==> src/rtl/muldiv_pkg.sv <==
`default_nettype none
// ============================================================================
// Module   : muldiv_pkg
// Brief    : Shared constants and types for the multiply/divide sequencer.
// Revision : 1.0 - initial release
// ============================================================================
package muldiv_pkg;

    // Default operand width; HI and LO are each this wide.
    localparam int DEFAULT_WIDTH = 32;

    // Operation encoding, sampled together with start.
    localparam logic [1:0] OP_MULTU = 2'b00;
    localparam logic [1:0] OP_MULT  = 2'b01;
    localparam logic [1:0] OP_DIVU  = 2'b10;
    localparam logic [1:0] OP_DIV   = 2'b11;

    // Sequencer states.
    typedef enum logic [2:0] {
        ST_IDLE = 3'd0,
        ST_PREP = 3'd1,
        ST_RUN  = 3'd2,
        ST_FIX  = 3'd3,
        ST_DONE = 3'd4
    } state_t;

endpackage : muldiv_pkg
`default_nettype wire

==> src/rtl/muldiv_addsub.sv <==
`default_nettype none
// ============================================================================
// Module   : muldiv_addsub
// Brief    : (WIDTH+1)-bit adder/subtractor; sub=1 computes x - y.
// Revision : 1.0 - initial release
// ============================================================================
module muldiv_addsub
    import muldiv_pkg::*;
#(
    parameter int WIDTH = DEFAULT_WIDTH
) (
    input  logic [WIDTH:0] x,
    input  logic [WIDTH:0] y,
    input  logic           sub,
    output logic [WIDTH:0] sum
);

    logic [WIDTH:0] w_y_inv;

    // Two's-complement subtract: invert y and inject the carry-in.
    always_comb begin
        w_y_inv = y ^ {(WIDTH + 1){sub}};
        sum     = x + w_y_inv + {{WIDTH{1'b0}}, sub};
    end

endmodule : muldiv_addsub
`default_nettype wire

==> src/rtl/muldiv_seq.sv <==
`default_nettype none
// ============================================================================
// Module   : muldiv_seq
// Brief    : Iterative MULT/MULTU/DIV/DIVU sequencer owning the HI/LO
//            registers, with start/busy/done handshake and flush.
// Revision : 1.0 - initial release
// ============================================================================
module muldiv_seq
    import muldiv_pkg::*;
#(
    parameter int WIDTH = DEFAULT_WIDTH
) (
    input  logic             clk,
    input  logic             rst_n,
    input  logic             start,
    input  logic [1:0]       op,
    input  logic [WIDTH-1:0] a,
    input  logic [WIDTH-1:0] b,
    input  logic             flush,
    input  logic             mt_hi,
    input  logic             mt_lo,
    input  logic [WIDTH-1:0] mt_data,
    output logic             busy,
    output logic             done,
    output logic             dbz,
    output logic [WIDTH-1:0] hi,
    output logic [WIDTH-1:0] lo
);

    localparam int              CNT_W     = $clog2(WIDTH) + 1;
    localparam logic [CNT_W-1:0] LAST_ITER = CNT_W'(WIDTH - 1);

    state_t           r_state;
    state_t           w_next;
    logic [WIDTH-1:0] r_m;      // multiplicand / divisor
    logic [WIDTH-1:0] r_l;      // multiplier -> low product, dividend -> quotient
    logic [WIDTH-1:0] r_acc;    // upper product P / remainder R
    logic [1:0]       r_op;
    logic             r_sa;
    logic             r_sb;
    logic [CNT_W-1:0] r_cnt;
    logic             r_busy;
    logic             r_done;
    logic             r_dbz;
    logic [WIDTH-1:0] r_hi;
    logic [WIDTH-1:0] r_lo;

    logic             w_accept;
    logic             w_dbz_start;
    logic             w_mt_ok;
    logic             w_is_div;
    logic             w_is_signed;
    logic [WIDTH:0]   w_hx;
    logic [WIDTH:0]   w_hy;
    logic             w_hsub;
    logic [WIDTH:0]   w_hi_sum;
    logic [WIDTH:0]   w_lo_sum;
    logic             w_l_nonzero;
    logic [WIDTH-1:0] w_res_hi;
    logic [WIDTH-1:0] w_res_lo;

    assign w_is_div    = r_op[1];
    assign w_is_signed = r_op[0];
    // Borrow out of 0 - L is set exactly when L is non-zero.
    assign w_l_nonzero = w_lo_sum[WIDTH];

    // Main adder: RUN iteration, operand magnitude of b in PREP, upper/remainder negation in FIX.
    muldiv_addsub #(.WIDTH(WIDTH)) u_addsub_hi (
        .x   (w_hx),
        .y   (w_hy),
        .sub (w_hsub),
        .sum (w_hi_sum)
    );

    // Negator for r_l: magnitude of a in PREP, low product / quotient negation in FIX.
    muldiv_addsub #(.WIDTH(WIDTH)) u_addsub_lo (
        .x   ({(WIDTH + 1){1'b0}}),
        .y   ({1'b0, r_l}),
        .sub (1'b1),
        .sum (w_lo_sum)
    );

    // Next-state and handshake decode; flush overrides everything.
    always_comb begin
        w_next      = r_state;
        w_accept    = 1'b0;
        w_dbz_start = 1'b0;
        w_mt_ok     = !r_busy && !flush;
        if (flush) begin
            w_next = ST_IDLE;
        end else begin
            case (r_state)
                ST_IDLE, ST_DONE: begin
                    if (start) begin
                        w_accept = 1'b1;
                        if (op[1] && (b == '0)) begin
                            w_dbz_start = 1'b1;
                            w_next      = ST_DONE;
                        end else begin
                            w_next = ST_PREP;
                        end
                    end else begin
                        w_next = ST_IDLE;
                    end
                end
                ST_PREP: w_next = ST_RUN;
                ST_RUN:  w_next = (r_cnt == LAST_ITER) ? ST_FIX : ST_RUN;
                ST_FIX:  w_next = ST_DONE;
                default: w_next = ST_IDLE;
            endcase
        end
    end

    // State register with registered busy/done derived from the next state.
    always_ff @(posedge clk or negedge rst_n) begin
        if (!rst_n) begin
            r_state <= ST_IDLE;
            r_busy  <= 1'b0;
            r_done  <= 1'b0;
        end else begin
            r_state <= w_next;
            r_busy  <= (w_next == ST_PREP) || (w_next == ST_RUN) || (w_next == ST_FIX);
            r_done  <= (w_next == ST_DONE);
        end
    end

    // Adder operand selection per state and operation.
    always_comb begin
        w_hx   = '0;
        w_hy   = {1'b0, r_m};
        w_hsub = 1'b1;
        case (r_state)
            ST_RUN: begin
                if (w_is_div) begin
                    w_hx   = {r_acc, r_l[WIDTH-1]};
                    w_hy   = {1'b0, r_m};
                    w_hsub = 1'b1;
                end else begin
                    w_hx   = {1'b0, r_acc};
                    w_hy   = r_l[0] ? {1'b0, r_m} : '0;
                    w_hsub = 1'b0;
                end
            end
            ST_FIX: begin
                if (w_is_div) begin
                    w_hx   = '0;
                    w_hy   = {1'b0, r_acc};
                    w_hsub = 1'b1;
                end else begin
                    // Upper half of a 2*WIDTH negate: ~P plus carry from the low half.
                    w_hx   = {1'b0, ~r_acc};
                    w_hy   = {{WIDTH{1'b0}}, !w_l_nonzero};
                    w_hsub = 1'b0;
                end
            end
            default: ;
        endcase
    end

    // Final sign correction of product or quotient/remainder.
    always_comb begin
        w_res_hi = r_acc;
        w_res_lo = r_l;
        if (w_is_signed) begin
            if (w_is_div) begin
                if (r_sa ^ r_sb) w_res_lo = w_lo_sum[WIDTH-1:0];
                if (r_sa)        w_res_hi = w_hi_sum[WIDTH-1:0];
            end else if (r_sa ^ r_sb) begin
                w_res_hi = w_hi_sum[WIDTH-1:0];
                w_res_lo = w_lo_sum[WIDTH-1:0];
            end
        end
    end

    // Operand capture, magnitude preparation and the per-cycle iteration.
    always_ff @(posedge clk or negedge rst_n) begin
        if (!rst_n) begin
            r_m   <= '0;
            r_l   <= '0;
            r_acc <= '0;
            r_op  <= OP_MULTU;
            r_sa  <= 1'b0;
            r_sb  <= 1'b0;
            r_cnt <= '0;
        end else begin
            case (r_state)
                ST_IDLE, ST_DONE: begin
                    if (w_accept && !w_dbz_start) begin
                        r_l  <= a;
                        r_m  <= b;
                        r_op <= op;
                    end
                end
                ST_PREP: begin
                    r_acc <= '0;
                    r_cnt <= '0;
                    if (w_is_signed) begin
                        r_sa <= r_l[WIDTH-1];
                        r_sb <= r_m[WIDTH-1];
                        if (r_l[WIDTH-1]) r_l <= w_lo_sum[WIDTH-1:0];
                        if (r_m[WIDTH-1]) r_m <= w_hi_sum[WIDTH-1:0];
                    end else begin
                        r_sa <= 1'b0;
                        r_sb <= 1'b0;
                    end
                end
                ST_RUN: begin
                    r_cnt <= r_cnt + 1'b1;
                    if (w_is_div) begin
                        if (!w_hi_sum[WIDTH]) begin
                            r_acc <= w_hi_sum[WIDTH-1:0];
                            r_l   <= {r_l[WIDTH-2:0], 1'b1};
                        end else begin
                            r_acc <= {r_acc[WIDTH-2:0], r_l[WIDTH-1]};
                            r_l   <= {r_l[WIDTH-2:0], 1'b0};
                        end
                    end else begin
                        r_acc <= w_hi_sum[WIDTH:1];
                        r_l   <= {w_hi_sum[0], r_l[WIDTH-1:1]};
                    end
                end
                default: ;
            endcase
        end
    end

    // Architectural HI/LO and divide-by-zero flag; an op result overrides an MT write.
    always_ff @(posedge clk or negedge rst_n) begin
        if (!rst_n) begin
            r_hi  <= '0;
            r_lo  <= '0;
            r_dbz <= 1'b0;
        end else begin
            if (w_mt_ok && mt_hi) r_hi <= mt_data;
            if (w_mt_ok && mt_lo) r_lo <= mt_data;
            if (w_dbz_start) begin
                r_hi  <= a;
                r_lo  <= '1;
                r_dbz <= 1'b1;
            end else if ((r_state == ST_FIX) && !flush) begin
                r_hi  <= w_res_hi;
                r_lo  <= w_res_lo;
                r_dbz <= 1'b0;
            end
        end
    end

    assign busy = r_busy;
    assign done = r_done;
    assign dbz  = r_dbz;
    assign hi   = r_hi;
    assign lo   = r_lo;

endmodule : muldiv_seq
`default_nettype wire
==> config.mk <==
export PLATFORM = asap7
export DESIGN_NAME = muldiv_seq
export DESIGN_NICKNAME = d
export VERILOG_FILES = /design/src/rtl/muldiv_pkg.sv /design/src/rtl/muldiv_addsub.sv /design/src/rtl/muldiv_seq.sv
export SDC_FILE = /design/constraint.sdc
export NUM_CORES = 1
export LEC_CHECK = 0
export BUFFER_PORTS_ARGS = -buffer_cell BUFx2_ASAP7_75t_R
export CAP_MARGIN = 20
export CORE_UTILIZATION = 40
export CORNER = TC
export CTS_CLUSTER_SIZE = 8
export DETAILED_ROUTE_END_ITERATION = 6
export GPL_ROUTABILITY_DRIVEN = 0
export REMOVE_ABC_BUFFERS = 1
export SLEW_MARGIN = 10
export SYNTH_ARGS = -nofsm -noshare
export SYNTH_HDL_FRONTEND = slang
export SYNTH_HIERARCHICAL = 1
export SYNTH_MINIMUM_KEEP_SIZE = 0
export SYNTH_SLANG_ARGS = --single-unit
==> constraint.sdc <==
# times in ps, capacitances in fF
create_clock -name clk -period 1040 [get_ports clk]
set_input_delay 52 -clock clk [delete_from_list [all_inputs] [get_ports clk]]
set_output_delay 52 -clock clk [all_outputs]
set_load 1 [all_outputs]
==> asap7_excerpts/config.mk <==
# Some lines of asap7/config.mk
# A value set with ?= is a default, which the design's own settings replace.
export DONT_USE_CELLS          = *x1p*_ASAP7* *xp*_ASAP7*
export DONT_USE_CELLS          += SDF* ICG*
export PLACE_DENSITY ?= 0.60
export MIN_ROUTING_LAYER       ?= M2
export MIN_CLK_ROUTING_LAYER   ?= M4
export MAX_ROUTING_LAYER       ?= M7
==> asap7_excerpts/tech.lef <==
# Some lines of asap7/lef/asap7_tech_1x_201209.lef
LAYER M1
  TYPE ROUTING ;
  DIRECTION VERTICAL ;
  PITCH 0.036 ;
  WIDTH 0.018 ;
END M1
LAYER M2
  TYPE ROUTING ;
  DIRECTION HORIZONTAL ;
  WIDTH 0.018 ;
  PITCH 0.045 0.036 ;
END M2
LAYER M3
  TYPE ROUTING ;
  DIRECTION VERTICAL ;
  PITCH 0.036 ;
  WIDTH 0.018 ;
END M3
LAYER M4
  TYPE ROUTING ;
  DIRECTION HORIZONTAL ;
  PITCH 0.048 ;
  WIDTH 0.024 ;
END M4
LAYER M5
  TYPE ROUTING ;
  DIRECTION VERTICAL ;
  PITCH 0.048 ;
  WIDTH 0.024 ;
END M5
LAYER M6
  TYPE ROUTING ;
  DIRECTION HORIZONTAL ;
  PITCH 0.064 ;
  WIDTH 0.032 ;
END M6
LAYER M7
  TYPE ROUTING ;
  DIRECTION VERTICAL ;
  PITCH 0.064 ;
  WIDTH 0.032 ;
  TYPE ROUTING ;
  DIRECTION VERTICAL ;
END M7
# Some lines of asap7/lef/asap7sc7p5t_28_R_1x_220121a.lef
SITE asap7sc7p5t
  CLASS CORE ;
  SIZE 0.054 BY 0.270 ;
END asap7sc7p5t
==> asap7_excerpts/setRC.tcl <==
# Some lines of asap7/setRC.tcl
# kohm/um and fF/um, for estimates until the routed wires are extracted.
set_layer_rc -layer M2 -resistance 4.62311E-02 -capacitance 1.84542E-01
set_layer_rc -layer M3 -resistance 3.63251E-02 -capacitance 1.53955E-01
set_layer_rc -layer M4 -resistance 2.03083E-02 -capacitance 1.89434E-01
set_layer_rc -layer M5 -resistance 1.93005E-02 -capacitance 1.71593E-01
set_layer_rc -layer M6 -resistance 1.18619E-02 -capacitance 1.76146E-01
set_layer_rc -layer M7 -resistance 1.25311E-02 -capacitance 1.47030E-01
set_wire_rc -signal -resistance 3.23151E-02 -capacitance 1.73323E-01
set_wire_rc -clock -resistance 5.13971E-02 -capacitance 1.44549E-01
==> asap7_excerpts/cells.lib <==
/* Parts of the Liberty data used for synthesis and timing (excerpt, values as in the source).
   Cells: for some kinds of gate, the type with the most instances after synthesis of run 1. It also
   covers part of the worst setup path after layout of run 1. Delay tables are given for some arcs
   of that path, cut to the rows and columns near its slews and loads. Where several tables fit an
   arc's edges, the slowest sets its delay; tables that set no delay on this path are left out.
   Further tables are examples, with their first few index points only. All files have the units and
   conditions of the first. Everything else is left out. */
/* asap7/lib/NLDM/asap7sc7p5t_AO_RVT_TT_nldm_211120.lib.gz */
library (asap7sc7p5t_AO_RVT_TT_nldm_211120) {
  delay_model : table_lookup;
  capacitive_load_unit (1,ff);
  leakage_power_unit : "1pW";
  time_unit : "1ps";
  voltage_unit : "1V";
  nom_temperature : 25;
  nom_voltage : 0.7;
  operating_conditions (PVT_0P7V_25C) {
    process : 1;
    temperature : 25;
    voltage : 0.7;
  }
  power_lut_template (power_template_7x7_x1) {
    variable_1 : input_transition_time;
    variable_2 : total_output_net_capacitance;
  }
  cell (AO21x1_ASAP7_75t_R) {
    area : 0.08748;
    leakage_power () {
      value : 121.333;
    }
    pin (Y) {
      direction : output;
      function : "(A1 * A2) + (B)";
      internal_power () {
        related_pin : "B";
        when : "(!A1 * !A2)";
        rise_power (power_template_7x7_x1) {
          index_1 ("5, 10, 20");
          index_2 ("0.72, 1.44, 2.88");
          values ( \
            "0.101072, 0.105126, 0.108445", \
            "0.096912, 0.100737, 0.104178", \
            "0.092836, 0.0960597, 0.100402" \
          );
        }
      }
    }
    pin (A1) {
      direction : input;
      capacitance : 0.556025;
    }
    pin (A2) {
      direction : input;
      capacitance : 0.57002;
    }
    pin (B) {
      direction : input;
      capacitance : 0.570737;
    }
  }
}
/* asap7/lib/NLDM/asap7sc7p5t_INVBUF_RVT_TT_nldm_220122.lib.gz */
library (asap7sc7p5t_INVBUF_RVT_TT_nldm_211120) {
  lu_table_template (delay_template_7x7_x1) {
    variable_1 : input_net_transition;
    variable_2 : total_output_net_capacitance;
  }
  cell (INVx1_ASAP7_75t_R) {
    area : 0.04374;
    leakage_power () {
      value : 51.1588;
    }
    pin (Y) {
      direction : output;
      function : "!A";
      timing () {
        related_pin : "A";
        timing_sense : negative_unate;
        timing_type : combinational;
        cell_fall (delay_template_7x7_x1) {
          index_1 ("40, 80");
          index_2 ("1.44, 2.88");
          values ( \
            "17.8226, 24.5832", \
            "23.7179, 33.1966" \
          );
        }
      }
    }
    pin (A) {
      direction : input;
      capacitance : 0.619928;
    }
  }
}
/* asap7/lib/NLDM/asap7sc7p5t_OA_RVT_TT_nldm_211120.lib.gz */
library (asap7sc7p5t_OA_RVT_TT_nldm_211120) {
  lu_table_template (delay_template_7x7_x1) {
    variable_1 : input_net_transition;
    variable_2 : total_output_net_capacitance;
  }
  cell (OA211x2_ASAP7_75t_R) {
    area : 0.11664;
    pin (Y) {
      direction : output;
      function : "(A1 * B * C) + (A2 * B * C)";
      timing () {
        related_pin : "A1";
        timing_sense : positive_unate;
        timing_type : combinational;
        cell_fall (delay_template_7x7_x1) {
          index_1 ("20, 40, 80");
          index_2 ("2.88, 5.76");
          values ( \
            "39.199, 45.577", \
            "44.1153, 50.442", \
            "52.5205, 59.0482" \
          );
        }
      }
    }
    pin (A1) {
      direction : input;
      capacitance : 0.488092;
    }
    pin (A2) {
      direction : input;
      capacitance : 0.516908;
    }
    pin (B) {
      direction : input;
      capacitance : 0.393812;
    }
    pin (C) {
      direction : input;
      capacitance : 0.404454;
    }
  }
}
/* asap7/lib/NLDM/asap7sc7p5t_SIMPLE_RVT_TT_nldm_211120.lib.gz */
library (asap7sc7p5t_SIMPLE_RVT_TT_nldm_211120) {
  lu_table_template (delay_template_7x7_x1) {
    variable_1 : input_net_transition;
    variable_2 : total_output_net_capacitance;
  }
  power_lut_template (power_template_7x7_x1) {
    variable_1 : input_transition_time;
    variable_2 : total_output_net_capacitance;
  }
  cell (AND2x2_ASAP7_75t_R) {
    area : 0.08748;
    leakage_power () {
      value : 149.786;
    }
    pin (Y) {
      direction : output;
      function : "(A * B)";
      internal_power () {
        related_pin : "B";
        rise_power (power_template_7x7_x1) {
          index_1 ("5, 10, 20");
          index_2 ("1.44, 2.88");
          values ( \
            "0.175097, 0.183024", \
            "0.171715, 0.179555", \
            "0.165623, 0.170173" \
          );
        }
      }
    }
    pin (A) {
      direction : input;
      capacitance : 0.483326;
    }
    pin (B) {
      direction : input;
      capacitance : 0.526322;
    }
  }
  cell (MAJx2_ASAP7_75t_R) {
    area : 0.13122;
    pin (Y) {
      direction : output;
      function : "(A * B) + (A * C) + (B * C)";
      timing () {
        related_pin : "B";
        timing_sense : positive_unate;
        timing_type : combinational;
        when : "(!A * C)";
        cell_rise (delay_template_7x7_x1) {
          index_1 ("20, 40, 80");
          index_2 ("1.44, 2.88");
          values ( \
            "28.9745, 32.7022", \
            "34.8552, 38.5022", \
            "42.9026, 46.7365" \
          );
        }
      }
    }
    pin (A) {
      direction : input;
      capacitance : 0.597618;
    }
    pin (B) {
      direction : input;
      capacitance : 1.12771;
    }
    pin (C) {
      direction : input;
      capacitance : 0.95901;
    }
  }
  cell (NAND2x1_ASAP7_75t_R) {
    area : 0.08748;
    leakage_power () {
      value : 91.2355;
    }
    pin (Y) {
      direction : output;
      function : "(!A) + (!B)";
      timing () {
        related_pin : "B";
        timing_sense : negative_unate;
        timing_type : combinational;
        cell_rise (delay_template_7x7_x1) {
          index_1 ("20, 40, 80, 160");
          index_2 ("0.72, 1.44, 2.88");
          values ( \
            "13.3084, 16.7799, 22.6515", \
            "17.7759, 22.5123, 29.8862", \
            "24.1527, 30.6965, 40.686", \
            "33.4962, 42.2914, 56.0224" \
          );
        }
      }
    }
    pin (A) {
      direction : input;
      capacitance : 0.990183;
    }
    pin (B) {
      direction : input;
      capacitance : 0.990331;
    }
  }
  cell (OR3x1_ASAP7_75t_R) {
    area : 0.08748;
    pin (Y) {
      direction : output;
      function : "(A) + (B) + (C)";
      timing () {
        related_pin : "B";
        timing_sense : positive_unate;
        timing_type : combinational;
        cell_fall (delay_template_7x7_x1) {
          index_1 ("20, 40");
          index_2 ("0.72, 1.44");
          values ( \
            "30.9661, 34.5532", \
            "35.4464, 39.0772" \
          );
        }
      }
    }
    pin (A) {
      direction : input;
      capacitance : 0.591509;
    }
    pin (B) {
      direction : input;
      capacitance : 0.553062;
    }
    pin (C) {
      direction : input;
      capacitance : 0.553348;
    }
  }
}
Use of the excerpt's cells after synthesis of run 1
{ "synth_cells_by_type": {"columns": ["cell_type", "count", "total_area_um2"], "rows": [
  ["INVx1", 318, 13.909],
  ["AO21x1", 314, 27.469],
  ["AND2x2", 194, 16.971],
  ["NAND2x1", 188, 16.446],
  ["OR3x1", 137, 11.985],
  ["OA211x2", 102, 11.897],
  ["MAJx2", 6, 0.787],
  ["types not in the excerpt (38)", 1396, 215.594],
  ["all cells", 2655, 315.059]
]} }

Slew, load and delay along the final worst setup path of run 1
Loads are pin plus wire capacitance. Wire resistance can move a delay away from a plain table lookup.
{ "layout_path_start": {"path_kind": "flip-flop to flip-flop", "launch_clk_at_ps": 82.8} }
{ "layout_path_arcs": {"columns": ["cell_type", "arc", "edge_in_out", "wire_delay_in_ps", "input_transition_ps", "fanout", "output_load_fF", "cell_delay_ps", "out_arrival_ps"], "rows": [
  ["DFFASRHQNx1", "CLK -> QN", "rise -> rise", 0.0, 14.3, 3, 3.11, 69.2, 152.1],
  ["INVx1", "A -> Y", "rise -> fall", 0.2, 41.8, 2, 1.77, 19.6, 171.8],
  ["XOR2x2", "B -> Y", "fall -> rise", 0.1, 22.3, 1, 2.05, 40.0, 211.9],
  ["FAx1", "B -> CON", "rise -> fall", 0.1, 15.5, 3, 3.61, 35.7, 247.7],
  ["NAND2x1", "B -> Y", "fall -> rise", 0.5, 58.6, 1, 1.21, 24.5, 272.7],
  ["MAJx2", "B -> Y", "rise -> rise", 0.1, 26.2, 2, 1.57, 31.1, 303.9],
  ["AO32x2", "A2 -> Y", "rise -> rise", 0.1, 13.3, 5, 4.19, 37.0, 341.0],
  ["AOI22x1", "B2 -> Y", "rise -> fall", 0.6, 27.5, 2, 1.93, 19.7, 361.3],
  ["OA211x2", "A1 -> Y", "fall -> fall", 0.1, 24.1, 4, 4.33, 43.1, 404.5],
  ["OR3x1", "B -> Y", "fall -> fall", 0.4, 25.1, 1, 0.62, 31.6, 436.4],
  ["OA211x2", "B -> Y", "fall -> fall", 0.1, 11.2, 1, 1.62, 37.7, 474.2],
  ["XNOR2x1", "A -> Y", "fall -> fall", 0.1, 15.7, 1, 1.02, 22.2, 496.5],
  ["(+7 left out)", null, null, null, null, null, null, null, null],
  ["MAJx2", "B -> Y", "rise -> rise", 0.1, 25.9, 2, 1.64, 31.2, 707.0],
  ["AO32x2", "A2 -> Y", "rise -> rise", 0.1, 14.3, 5, 4.42, 37.7, 744.8],
  ["AOI22x1", "B2 -> Y", "rise -> fall", 0.7, 29.2, 2, 1.75, 19.6, 765.1],
  ["OA211x2", "A1 -> Y", "fall -> fall", 0.1, 23.6, 4, 4.32, 42.8, 808.1],
  ["OR3x1", "B -> Y", "fall -> fall", 1.0, 26.7, 1, 0.47, 31.2, 840.2],
  ["OA211x2", "B -> Y", "fall -> fall", 0.0, 10.2, 1, 1.54, 37.2, 877.5],
  ["XNOR2x1", "A -> Y", "fall -> fall", 0.0, 15.7, 2, 1.41, 23.4, 900.9],
  ["INVx1", "A -> Y", "fall -> rise", 0.1, 15.8, 12, 9.76, 44.8, 945.7],
  ["BUFx6f", "A -> Y", "rise -> rise", 2.0, 94.0, 22, 17.72, 40.2, 987.9],
  ["OA211x2", "A2 -> Y", "rise -> rise", 8.9, 44.7, 1, 0.66, 34.3, 1031.2],
  ["AO221x1", "C -> Y", "rise -> rise", 0.1, 15.6, 1, 0.90, 22.2, 1053.4],
  ["OA21x2", "A2 -> Y", "rise -> rise", 0.1, 18.8, 1, 0.69, 22.8, 1076.3]
]} }
{ "layout_capture": {"arrival_time_ps": 1076.4, "required_time_ps": 1106.6, "setup_slack_ps": 30.2} }

==> impl_metrics.json, run 1 <==
{
  "detailedPlacementHpwl_um": 6520,
  "synth.cell_area_um2": 315,
  "avgRoutedWirePerCell_um": 2.75,
  "cts_tree": "built",
  "worst_slew_margin_rel_pct": 16.7,
  "period_minus_slack_ps": 1010,
  "dieWidth_um": 30.1,
  "finalNetCount": 3176,
  "post_synth.cell_area_avg_um2": 0.119,
  "grt_overflow_total": 0,
  "netSwitchingPower_mw": 0.725,
  "synth_seq_cells": 175,
  "total_placed_cells_including_tap_cells": 3301,
  "via_count_of_the_first_global_routing_pass": 23948,
  "timing.setup.tns_ps": 0,
  "die-height_um": 30.1,
  "crit_path_max_fanout": 22,
  "start_util_pct": 40.4,
  "drt_first_iter_violations": 804,
  "wire_length_of_the_first_global_routing_pass_um": 13500,
  "hold_class": "input pin to asynchronous set/reset pin",
  "tritoncts.num_buffers": 17,
  "power.density_cell_area_mw_per_mm2": 4660,
  "route.vias.total": 27034,
  "routed_wl_um": 9190,
  "timing.final.hold_violations": 0,
  "pwr-share-comb_pct": 66.3,
  "area_enclosed_by_the_die_boundary_um2": 904,
  "cts_max_level": 4,
  "core-area_um2": 779,
  "ys_top_cells_by_count": "318 x INVx1, 314 x AO21x1, 194 x AND2x2",
  "clock_tree.buffer_depth": 2,
  "antenna_cells_inserted": 0,
  "critical_path_required_ps": 1107,
  "power.share.switching_pct": 44.8,
  "fin_cells": 3341,
  "design.portCount": 171,
  "cts.hold.buffers_added": 7,
  "drc_errors": 0,
  "internal-power_mw": 0.894,
  "maximum_number_of_pins_on_one_net_before_global_route_repair": 119,
  "cts.sinks": 175,
  "finalCritPeriodShare_pct": 97.1,
  "setup_viol": 0,
  "syn_warnings": 34,
  "area_growth_from_synthesis_to_layout_pct": 10.4,
  "globalRouteTotalUtil_pct": 11.9,
  "crit_type": "flip-flop to flip-flop",
  "synthesis.instances": 2655,
  "path_common_cell": "OA211x2",
  "cp.arrival_ps": 1076,
  "count_of_buffers_inserted_at_the_top_level_ports": 170,
  "synth_largest_area_cell": "DFFASRHQNx1",
  "synth_top_cells_by_area": "DFFASRHQNx1 21%, AO21x1 8.7%, XNOR2x2 7.7%",
  "clk_transition_reported_paths_ps": 15,
  "outcome": "complete, no violations",
  "power_frac_clock_pct": 13.7,
  "postCtsSetupRepairBufs": 0,
  "post_cts_resize_count": 0,
  "critical_path.slowest_cell": "DFFASRHQNx1",
  "asyncSetResetFlopFracSynth_pct": 100,
  "max_cap_viol_count": 0,
  "sequential_share_of_power_pct": 20.0,
  "dr.pass1.iters": 5,
  "yosys.cell_count.top_type": "INVx1",
  "timing_max_transition_violations_final": 0,
  "synthDominantCellAreaShare_pct": 21.1,
  "fillCellCount": 4221,
  "finalCoreUtilization_pct": 44.6,
  "insertion_delay_ps": 91,
  "clk_root_buffer_cell": "BUFx8",
  "vias_per_cell": 8.09,
  "tightestPinTransition_ps": 266,
  "unrepaired_setup_endpoints_after_global_routing": "false",
  "timing.fmax_mhz": 990,
  "critical-path-max-stage-delay_ps": 69,
  "rows": 103,
  "setup.worst_path.start_class": "flip-flop",
  "antenna_left": 0,
  "synthDistinctLibCells": 45,
  "total_leakage_power_nw": 260,
  "worst_skew_ps": 14.9,
  "synth_sequential_area_ratio_pct": 21.1,
  "vdd.ir_drop.worst_mv": 2.25,
  "critPathCaptureType": "flip-flop",
  "final_layout_size_suffix_gt1_share_pct": 31.2,
  "ys_dominant_reg_cell": "DFFASRHQNx1"
}
power by group through the flow:
stage	Sequential [mW]	Combinational, mW	Clock (mW)
2_1_floorplan	0.326	0.893	0
3_3_place_gp	0.326	1.05	0
3_5_place_dp	0.327	1.06	0
4_1_cts	0.324	1.06	0.223
5_1_grt	0.328	1.12	0.230
6_report	0.324	1.07	0.222
layout by cell type, fill, tap and decap left out, types with 4 or more instances in the layout:
cell / netlist / layout
NAND3x1: 20 / 20
OAI22x1: 36 / 36
TIELOx1: 1 / 190
XNOR2x1: 20 / 20
OAI21x1: 53 / 53
AO32x2: 4 / 4
BUFx6f: 8 / 6
DFFASRHQNx1: 175 / 175
OR4x1: 9 / 9
OA211x2: 102 / 102
AO221x2: 4 / 4
MAJx2: 6 / 6
AO221x1: 144 / 144
AND3x1: 126 / 126
INVx1: 318 / 317
AND2x2: 194 / 194
NAND2x1: 188 / 188
BUFx16f: 0 / 16
NOR2x1: 66 / 66
INVx3: 0 / 4
AOI21x1: 43 / 43
AOI22x1: 6 / 6
AOI211x1: 34 / 34
OA31x2: 32 / 32
BUFx3: 18 / 26
OA21x2: 146 / 146
BUFx2: 149 / 181
AO21x1: 314 / 314
AO22x1: 9 / 9
TIEHIx1: 1 / 180
AO32x1: 42 / 42
OR2x2: 24 / 24
OR3x1: 137 / 137
XNOR2x2: 151 / 151
XOR2x2: 44 / 44
flip-flops by register name, indices dropped and copies added, names as in the netlist, 2 cells and up:
register  count
hi           32
lo           32
r_acc        32
r_l          32
r_m          32
r_cnt         6
r_op          2
r_state       2
metrics by stage:
| stage | power, mW | area, um2 | hold slack, ps | worst slack (ps) |
|---|---|---|---|---|
| floorplan | 1.22 | 317 | 30.8 | -1077 |
| global placement | 1.38 | 340 | 57.8 | 53.2 |
| detailed placement | 1.39 | 340 | 58.2 | 47.5 |
| CTS | 1.61 | 347 | 0.514 | 44.0 |
| global route | 1.68 | 348 | 0.299 | 4.33 |
| finish | 1.62 | 348 | 2.92 | 30.2 |
path summary, 6_finish.rpt:
check,startpoint,to,slack (ps),cells past startpoint
worst max register to register,r_l[1],r_l[0],30,30
worst min register to register,lo[10],lo[10],57,1
min in group clk,a[10],hi[10],7,3
worst max-delay path,r_l[1],r_l[0],30,30
max in group asynchronous,rst_n,r_l[27],823,4
worst min-delay path,rst_n,r_m[9],3,2
critical path, delay by kind of cell, from the launching register on:
family | cells | cell delay [ps]
xor+xnor | 3 | 86
fa+ha+maj | 4 | 136
buf+inv | 3 | 105
compound gates | 14 | 424
simple gates | 6 | 158
flops | 1 | 69
cell families after synthesis:
| family | after synthesis | synth area share [%] |
|---|---|---|
| fa+ha+maj | 8 | 0.379 |
| buf+inv | 502 | 9.03 |
| flops | 175 | 21.1 |
| simple gates | 778 | 22.3 |
| compound gates | 973 | 36.1 |
| other cells | 2 | 0.0278 |
| xor+xnor | 217 | 11.1 |
per-layer routing:
| metal | GRT usage (%) | vias to the layer above | wire length [um] | part of all wire [%] |
|---|---|---|---|---|
| M1 | - | 9800 | - | - |
| M2 | 26.7 | 15122 | 3320 | 36 |
| M3 | 25.7 | 1898 | 4690 | 51 |
| M7 | 0 | - | 0 | 0 |
| M6 | 0 | 0 | 0 | 0 |
| M4 | 2.73 | 214 | 900 | 9.8 |
| M5 | 2.73 | 0 | 279 | 3.0 |
final cells by class:
cell class	count	area (um2)	share of cell area, %
clock buffer	25	6.28	1.81
sequential	175	66.3	19.1
clock inverter	7	0.612	0.176
inverter	320	14.1	4.04
tie	370	16.2	4.65
timing repair buffer	210	16.5	4.75
tap	258	7.52	2.16
multi-input combinational	1976	220	63.3
Note: power is estimated with default switching activity, not from simulation.
==> run 2, diff against run 1 <==
Settings changed: CORE_UTILIZATION 40 to 57, PLACE_DENSITY set to 0.78.
==> impl_metrics.json, run 2 (synthesis gave the netlist of run 1 again) <==
{
  "finalNetCount": 3170,
  "critPathCaptureType": "flip-flop",
  "startpoint": "r_l[1]",
  "critical-path-max-stage-delay_ps": 68,
  "timing.final.hold_violations": 0,
  "holdWs_ps": 8.30,
  "design.portCount": 171,
  "vdd.ir_drop.worst_mv": 1.71,
  "timing_max_transition_violations_final": 0,
  "die-height_um": 25.5,
  "route.vias.total": 27339,
  "clock_tree.buffer_depth": 2,
  "placement.cell_area_um2": 337,
  "antenna_cells_inserted": 0,
  "crit_path_max_fanout": 26,
  "cts_max_level": 4,
  "total_leakage_power_nw": 259,
  "clk_root_buffer_cell": "BUFx8",
  "finalCritPeriodShare_pct": 96.1,
  "count_of_buffers_inserted_at_the_top_level_ports": 170,
  "worst_r2r_startpoint": "r_l[1]",
  "setup.worst_path.start_class": "flip-flop",
  "setup_viol": 0,
  "worst_slew_margin_rel_pct": 14.4,
  "grt_overflow_total": 0,
  "unrepaired_setup_endpoints_after_global_routing": "false",
  "start_util_pct": 57.9,
  "wire_length_of_the_first_global_routing_pass_um": 12900,
  "drc_errors": 0,
  "insertion_delay_ps": 89,
  "cp.arrival_ps": 1058,
  "tightestPinTransition_ps": 274,
  "fin_area_um2": 345,
  "maximum_number_of_pins_on_one_net_before_global_route_repair": 130,
  "dr.pass1.iters": 5,
  "timing.fmax_mhz": 1000,
  "critical_path.slowest_cell": "DFFASRHQNx1",
  "worst_skew_ps": 13.6,
  "drt_first_iter_violations": 1030,
  "detailedPlacementHpwl_um": 6060,
  "cts.sinks": 175,
  "vias_per_cell": 8.41,
  "area_growth_from_synthesis_to_layout_pct": 9.41,
  "via_count_of_the_first_global_routing_pass": 24290,
  "post_cts_resize_count": 0,
  "dieWidth_um": 25.5,
  "globalRouteTotalUtil_pct": 15.6,
  "crit_type": "flip-flop to flip-flop",
  "cts_tree": "built",
  "max_cap_viol_count": 0,
  "avgRoutedWirePerCell_um": 2.63,
  "rows": 86,
  "routed_wl_um": 8550,
  "path_common_cell": "OA211x2",
  "critical_path_required_ps": 1099,
  "outcome": "complete, no violations",
  "period_minus_slack_ps": 999,
  "antenna_left": 0,
  "tritoncts.num_buffers": 17,
  "area_enclosed_by_the_die_boundary_um2": 651,
  "mostFrequentLayoutCell": "INVx1",
  "core-area_um2": 544,
  "most-common-layout-cells": "317 x INVx1, 314 x AO21x1, 194 x AND2x2",
  "power.density_cell_area_mw_per_mm2": 4710,
  "hold_class": "input pin to flip-flop",
  "hp-start": "a[13]",
  "clk_transition_reported_paths_ps": 14,
  "final_layout_size_suffix_gt1_share_pct": 31.1
}
## run 2: changes by cell type in the layout (fill, tap and decap cells not counted), sizes merged
cell  before  now
INV      327  326
BUF      235  230
## run 2: worst paths after layout
path,end,slack [ps],cells after the start
max in group asynchronous,r_acc[9],855,3
worst min-delay path,hi[13],8,3
worst min register to register,lo[14],58,1
min in group asynchronous,r_l[21],17,2
worst max register to register,r_l[0],41,30
worst max-delay path,r_l[0],41,30
## run 2: where the power goes
part           internal (mW)  switching [mW]
Clock                  0.138          0.0907
Combinational          0.502           0.568
Sequential             0.263          0.0605
Total                  0.903           0.719
## run 2: through the flow
step	utilization (%)	worst slack [ps]	std cells	TNS [ps]	total power, mW
after floorplan	-	-1077	2841	-87241	1.22
final	63.3	41.1	3249	0	1.62
after global placement	62.0	74.6	3213	0	1.36
after global routing	63.3	11.4	3249	0	1.67
after CTS	63.3	51.1	3249	0	1.60
after detailed placement	62.0	61.8	3213	0	1.37
## run 2: final cells by class
type | instances | area (um2)
multi-input combinational | 1976 | 220
fill | 2982 | 199
sequential | 175 | 66.3
tie | 370 | 16.2
timing repair buffer | 204 | 15.6
inverter | 320 | 14.1
clock buffer | 26 | 6.77
tap | 172 | 5.02
clock inverter | 6 | 0.525
## run 2: routing by layer
layer | wire length (um) | vias up | GRT usage [%]
M7 | 9 | - | 0.138
M6 | 1 | 2 | 0.0193
M5 | 299 | 2 | 3.90
M4 | 1210 | 276 | 3.52
M3 | 4400 | 2589 | 33.7
M2 | 2630 | 14684 | 34.4
M1 | - | 9786 | -
## run 2: worst max-delay path: cells and delay by family, from the launching register on
| family | cells | cell delay, ps |
|---|---|---|
| xor gates and xnor gates | 3 | 86 |
| and+or+nand+nor | 6 | 157 |
| AOI/OAI and AO/OA | 14 | 424 |
| adders and majority gates | 4 | 138 |
| buffers and inverters | 3 | 87 |
| DFF | 1 | 68 |
## run 2: timing repair
item,in CTS,in global routing
endpoints found under the setup margin,0,0
hold endpoints to repair,10,0
setup buffers,0,0
hold buffers,4,0
==> run 3, diff against run 2 <==
Settings changed: CELL_PAD_IN_SITES_DETAIL_PLACEMENT set to 1, CELL_PAD_IN_SITES_GLOBAL_PLACEMENT set to 1, CORE_UTILIZATION 57 to 49, GPL_TIMING_DRIVEN set to 0, PLACE_DENSITY 0.78 to unset, PLACE_DENSITY_LB_ADDON set to 0.1.
==> impl_metrics.json, run 3 (synthesis gave the netlist of run 1 again) <==
{
  "dr.pass1.iters": 5,
  "route.vias.total": 27327,
  "power.share.switching_pct": 45.3,
  "worst_skew_ps": 8.03,
  "max_cap_viol_count": 0,
  "unrepaired_setup_endpoints_after_global_routing": "false",
  "worst_slew_margin_rel_pct": 10.0,
  "grt_overflow_total": 0,
  "topRoutingLayerUsed": "M5",
  "insertion_delay_ps": 85,
  "period_minus_slack_ps": 1009,
  "m4_wl_post_dr_um": 882,
  "routed_wl_um": 9530,
  "finalCritPeriodShare_pct": 97.0,
  "mostFrequentLayoutCell": "INVx1",
  "globalRouteTotalUtil_pct": 15.1,
  "total_power_mw": 1.66,
  "critPathCaptureType": "flip-flop",
  "wire_length_of_the_first_global_routing_pass_um": 14100,
  "count_of_buffers_inserted_at_the_top_level_ports": 170,
  "netSwitchingPower_mw": 0.750,
  "core-area_um2": 636,
  "path_delay_family": "compound AO/OA/AOI/OAI gates",
  "rows": 93,
  "pwr-share-comb_pct": 66.9,
  "critical_path_required_ps": 1114,
  "cp.arrival_ps": 1083,
  "via_count_of_the_first_global_routing_pass": 25416,
  "reg2reg_slack_ps": 31,
  "drt_first_iter_violations": 1018,
  "critical-path-max-stage-delay_ps": 69,
  "sequential_share_of_power_pct": 19.5,
  "path_common_cell": "OA211x2",
  "tritoncts.num_buffers": 17,
  "cts.sinks": 175,
  "wl_m2_um": 3330,
  "start_util_pct": 49.5,
  "timing.fmax_mhz": 991,
  "crit_path_max_fanout": 14,
  "critPathBufInv": 3,
  "setup_viol": 0,
  "clk_root_buffer_cell": "BUFx8",
  "cts_tree": "built",
  "internal-power_mw": 0.907,
  "worstSetupEndpoint": "r_acc[2]",
  "most-common-layout-cells": "315 x INVx1, 313 x AO21x1, 194 x AND2x2",
  "clock_tree.buffer_depth": 2,
  "worst_r2r_startpoint": "r_l[1]",
  "timing.final.hold_violations": 0,
  "total_leakage_power_nw": 280,
  "worstRegToRegCells": 30,
  "vdd.ir_drop.worst_mv": 1.87,
  "dieWidth_um": 27.4,
  "holdWs_ps": 9.55,
  "detailedPlacementHpwl_um": 7100,
  "critical_path.slowest_cell": "DFFASRHQNx1",
  "area_growth_from_synthesis_to_layout_pct": 13.3,
  "cp.depth": 30,
  "power.density_cell_area_mw_per_mm2": 4640,
  "tightestPinTransition_ps": 288,
  "finalNetCount": 3217,
  "fin_cells": 3357,
  "die-height_um": 27.4,
  "dr_wl_m3_um": 5060,
  "final_layout_size_suffix_gt1_share_pct": 32.2,
  "reg2reg_to": "r_acc[2]",
  "area_enclosed_by_the_die_boundary_um2": 748,
  "avgRoutedWirePerCell_um": 2.84,
  "antenna_cells_inserted": 0,
  "startpoint": "r_l[1]",
  "drc_errors": 0,
  "power_frac_clock_pct": 13.6,
  "hold_class": "input pin to flip-flop",
  "design.portCount": 171,
  "total_placed_cells_including_tap_cells": 3313,
  "cts_max_level": 4,
  "outcome": "complete, no violations",
  "clk_transition_reported_paths_ps": 16,
  "vias_per_cell": 8.14,
  "maximum_number_of_pins_on_one_net_before_global_route_repair": 69,
  "timing_max_transition_violations_final": 0,
  "setup.worst_path.start_class": "flip-flop",
  "antenna_left": 0,
  "crit_type": "flip-flop to flip-flop"
}
## run 3: worst register-to-register path: cells and delay by family (launching register included)
family	cells	stage delay (ps)
XOR/XNOR	3	102
adder cells (fa/ha/maj)	4	137
flip-flops	1	69
AO/OA/AOI/OAI	12	395
AND/OR/NAND/NOR	8	216
buffers and inverters	3	82
## run 3: how the worst min path moves through the flow
stage	startpoint	to	slack, ps	cells after the start
detailed placement	lo[24]	lo[24]	58	1
CTS	b[15]	r_m[15]	4	3
finish	b[7]	r_m[7]	10	3
global route	b[6]	r_m[6]	2	3
floorplan	rst_n	busy	31	0
global placement	lo[1]	lo[1]	58	1
## run 3: what timing repair did
action | CTS | global route
pin swaps | 2 | 1
hold buffers | 7 | 0
setup endpoints to repair | 33 | 32
setup buffers | 2 | 2
endpoints found under the hold margin | 53 | 0
gates cloned | 1 | 0
resized for setup | 2 | 1
## run 3: stage by stage
step	TNS [ps]	setup slack [ps]	cell area, um2	utilization [%]
6_report	0	31.3	357	56.1
5_1_grt	0	0.451	357	56.1
4_1_cts	0	11.1	357	56.1
3_5_place_dp	-5754	-189	348	54.7
3_3_place_gp	-153414	-1739	336	52.8
2_1_floorplan	-87241	-1077	317	-
## run 3: power groups by stage
stage	Clock, mW	Sequential, mW	Combinational, mW
2_1_floorplan	0	0.326	0.893
3_3_place_gp	0	0.338	1.05
3_5_place_dp	0	0.327	1.08
4_1_cts	0.227	0.323	1.09
5_1_grt	0.233	0.327	1.15
6_report	0.225	0.324	1.11
## run 3: area by class of cell
cell class	instances	area [um2]
Clock buffer	18	5.48
Clock inverter	14	2.36
Fill cell	5029	279
Inverter	320	14.1
Multi-Input combinational cell	1977	220
Sequential cell	175	66.3
Tap cell	233	6.79
Tie cell	370	16.2
Timing Repair Buffer	250	25.3
## run 3: per-layer routing
layer / vias to the layer above / track usage, %
M7: - / 0
M6: 0 / 0
M5: 0 / 2.95
M4: 238 / 3.15
M3: 1764 / 34.1
M2: 15439 / 32.7
M1: 9886 / -
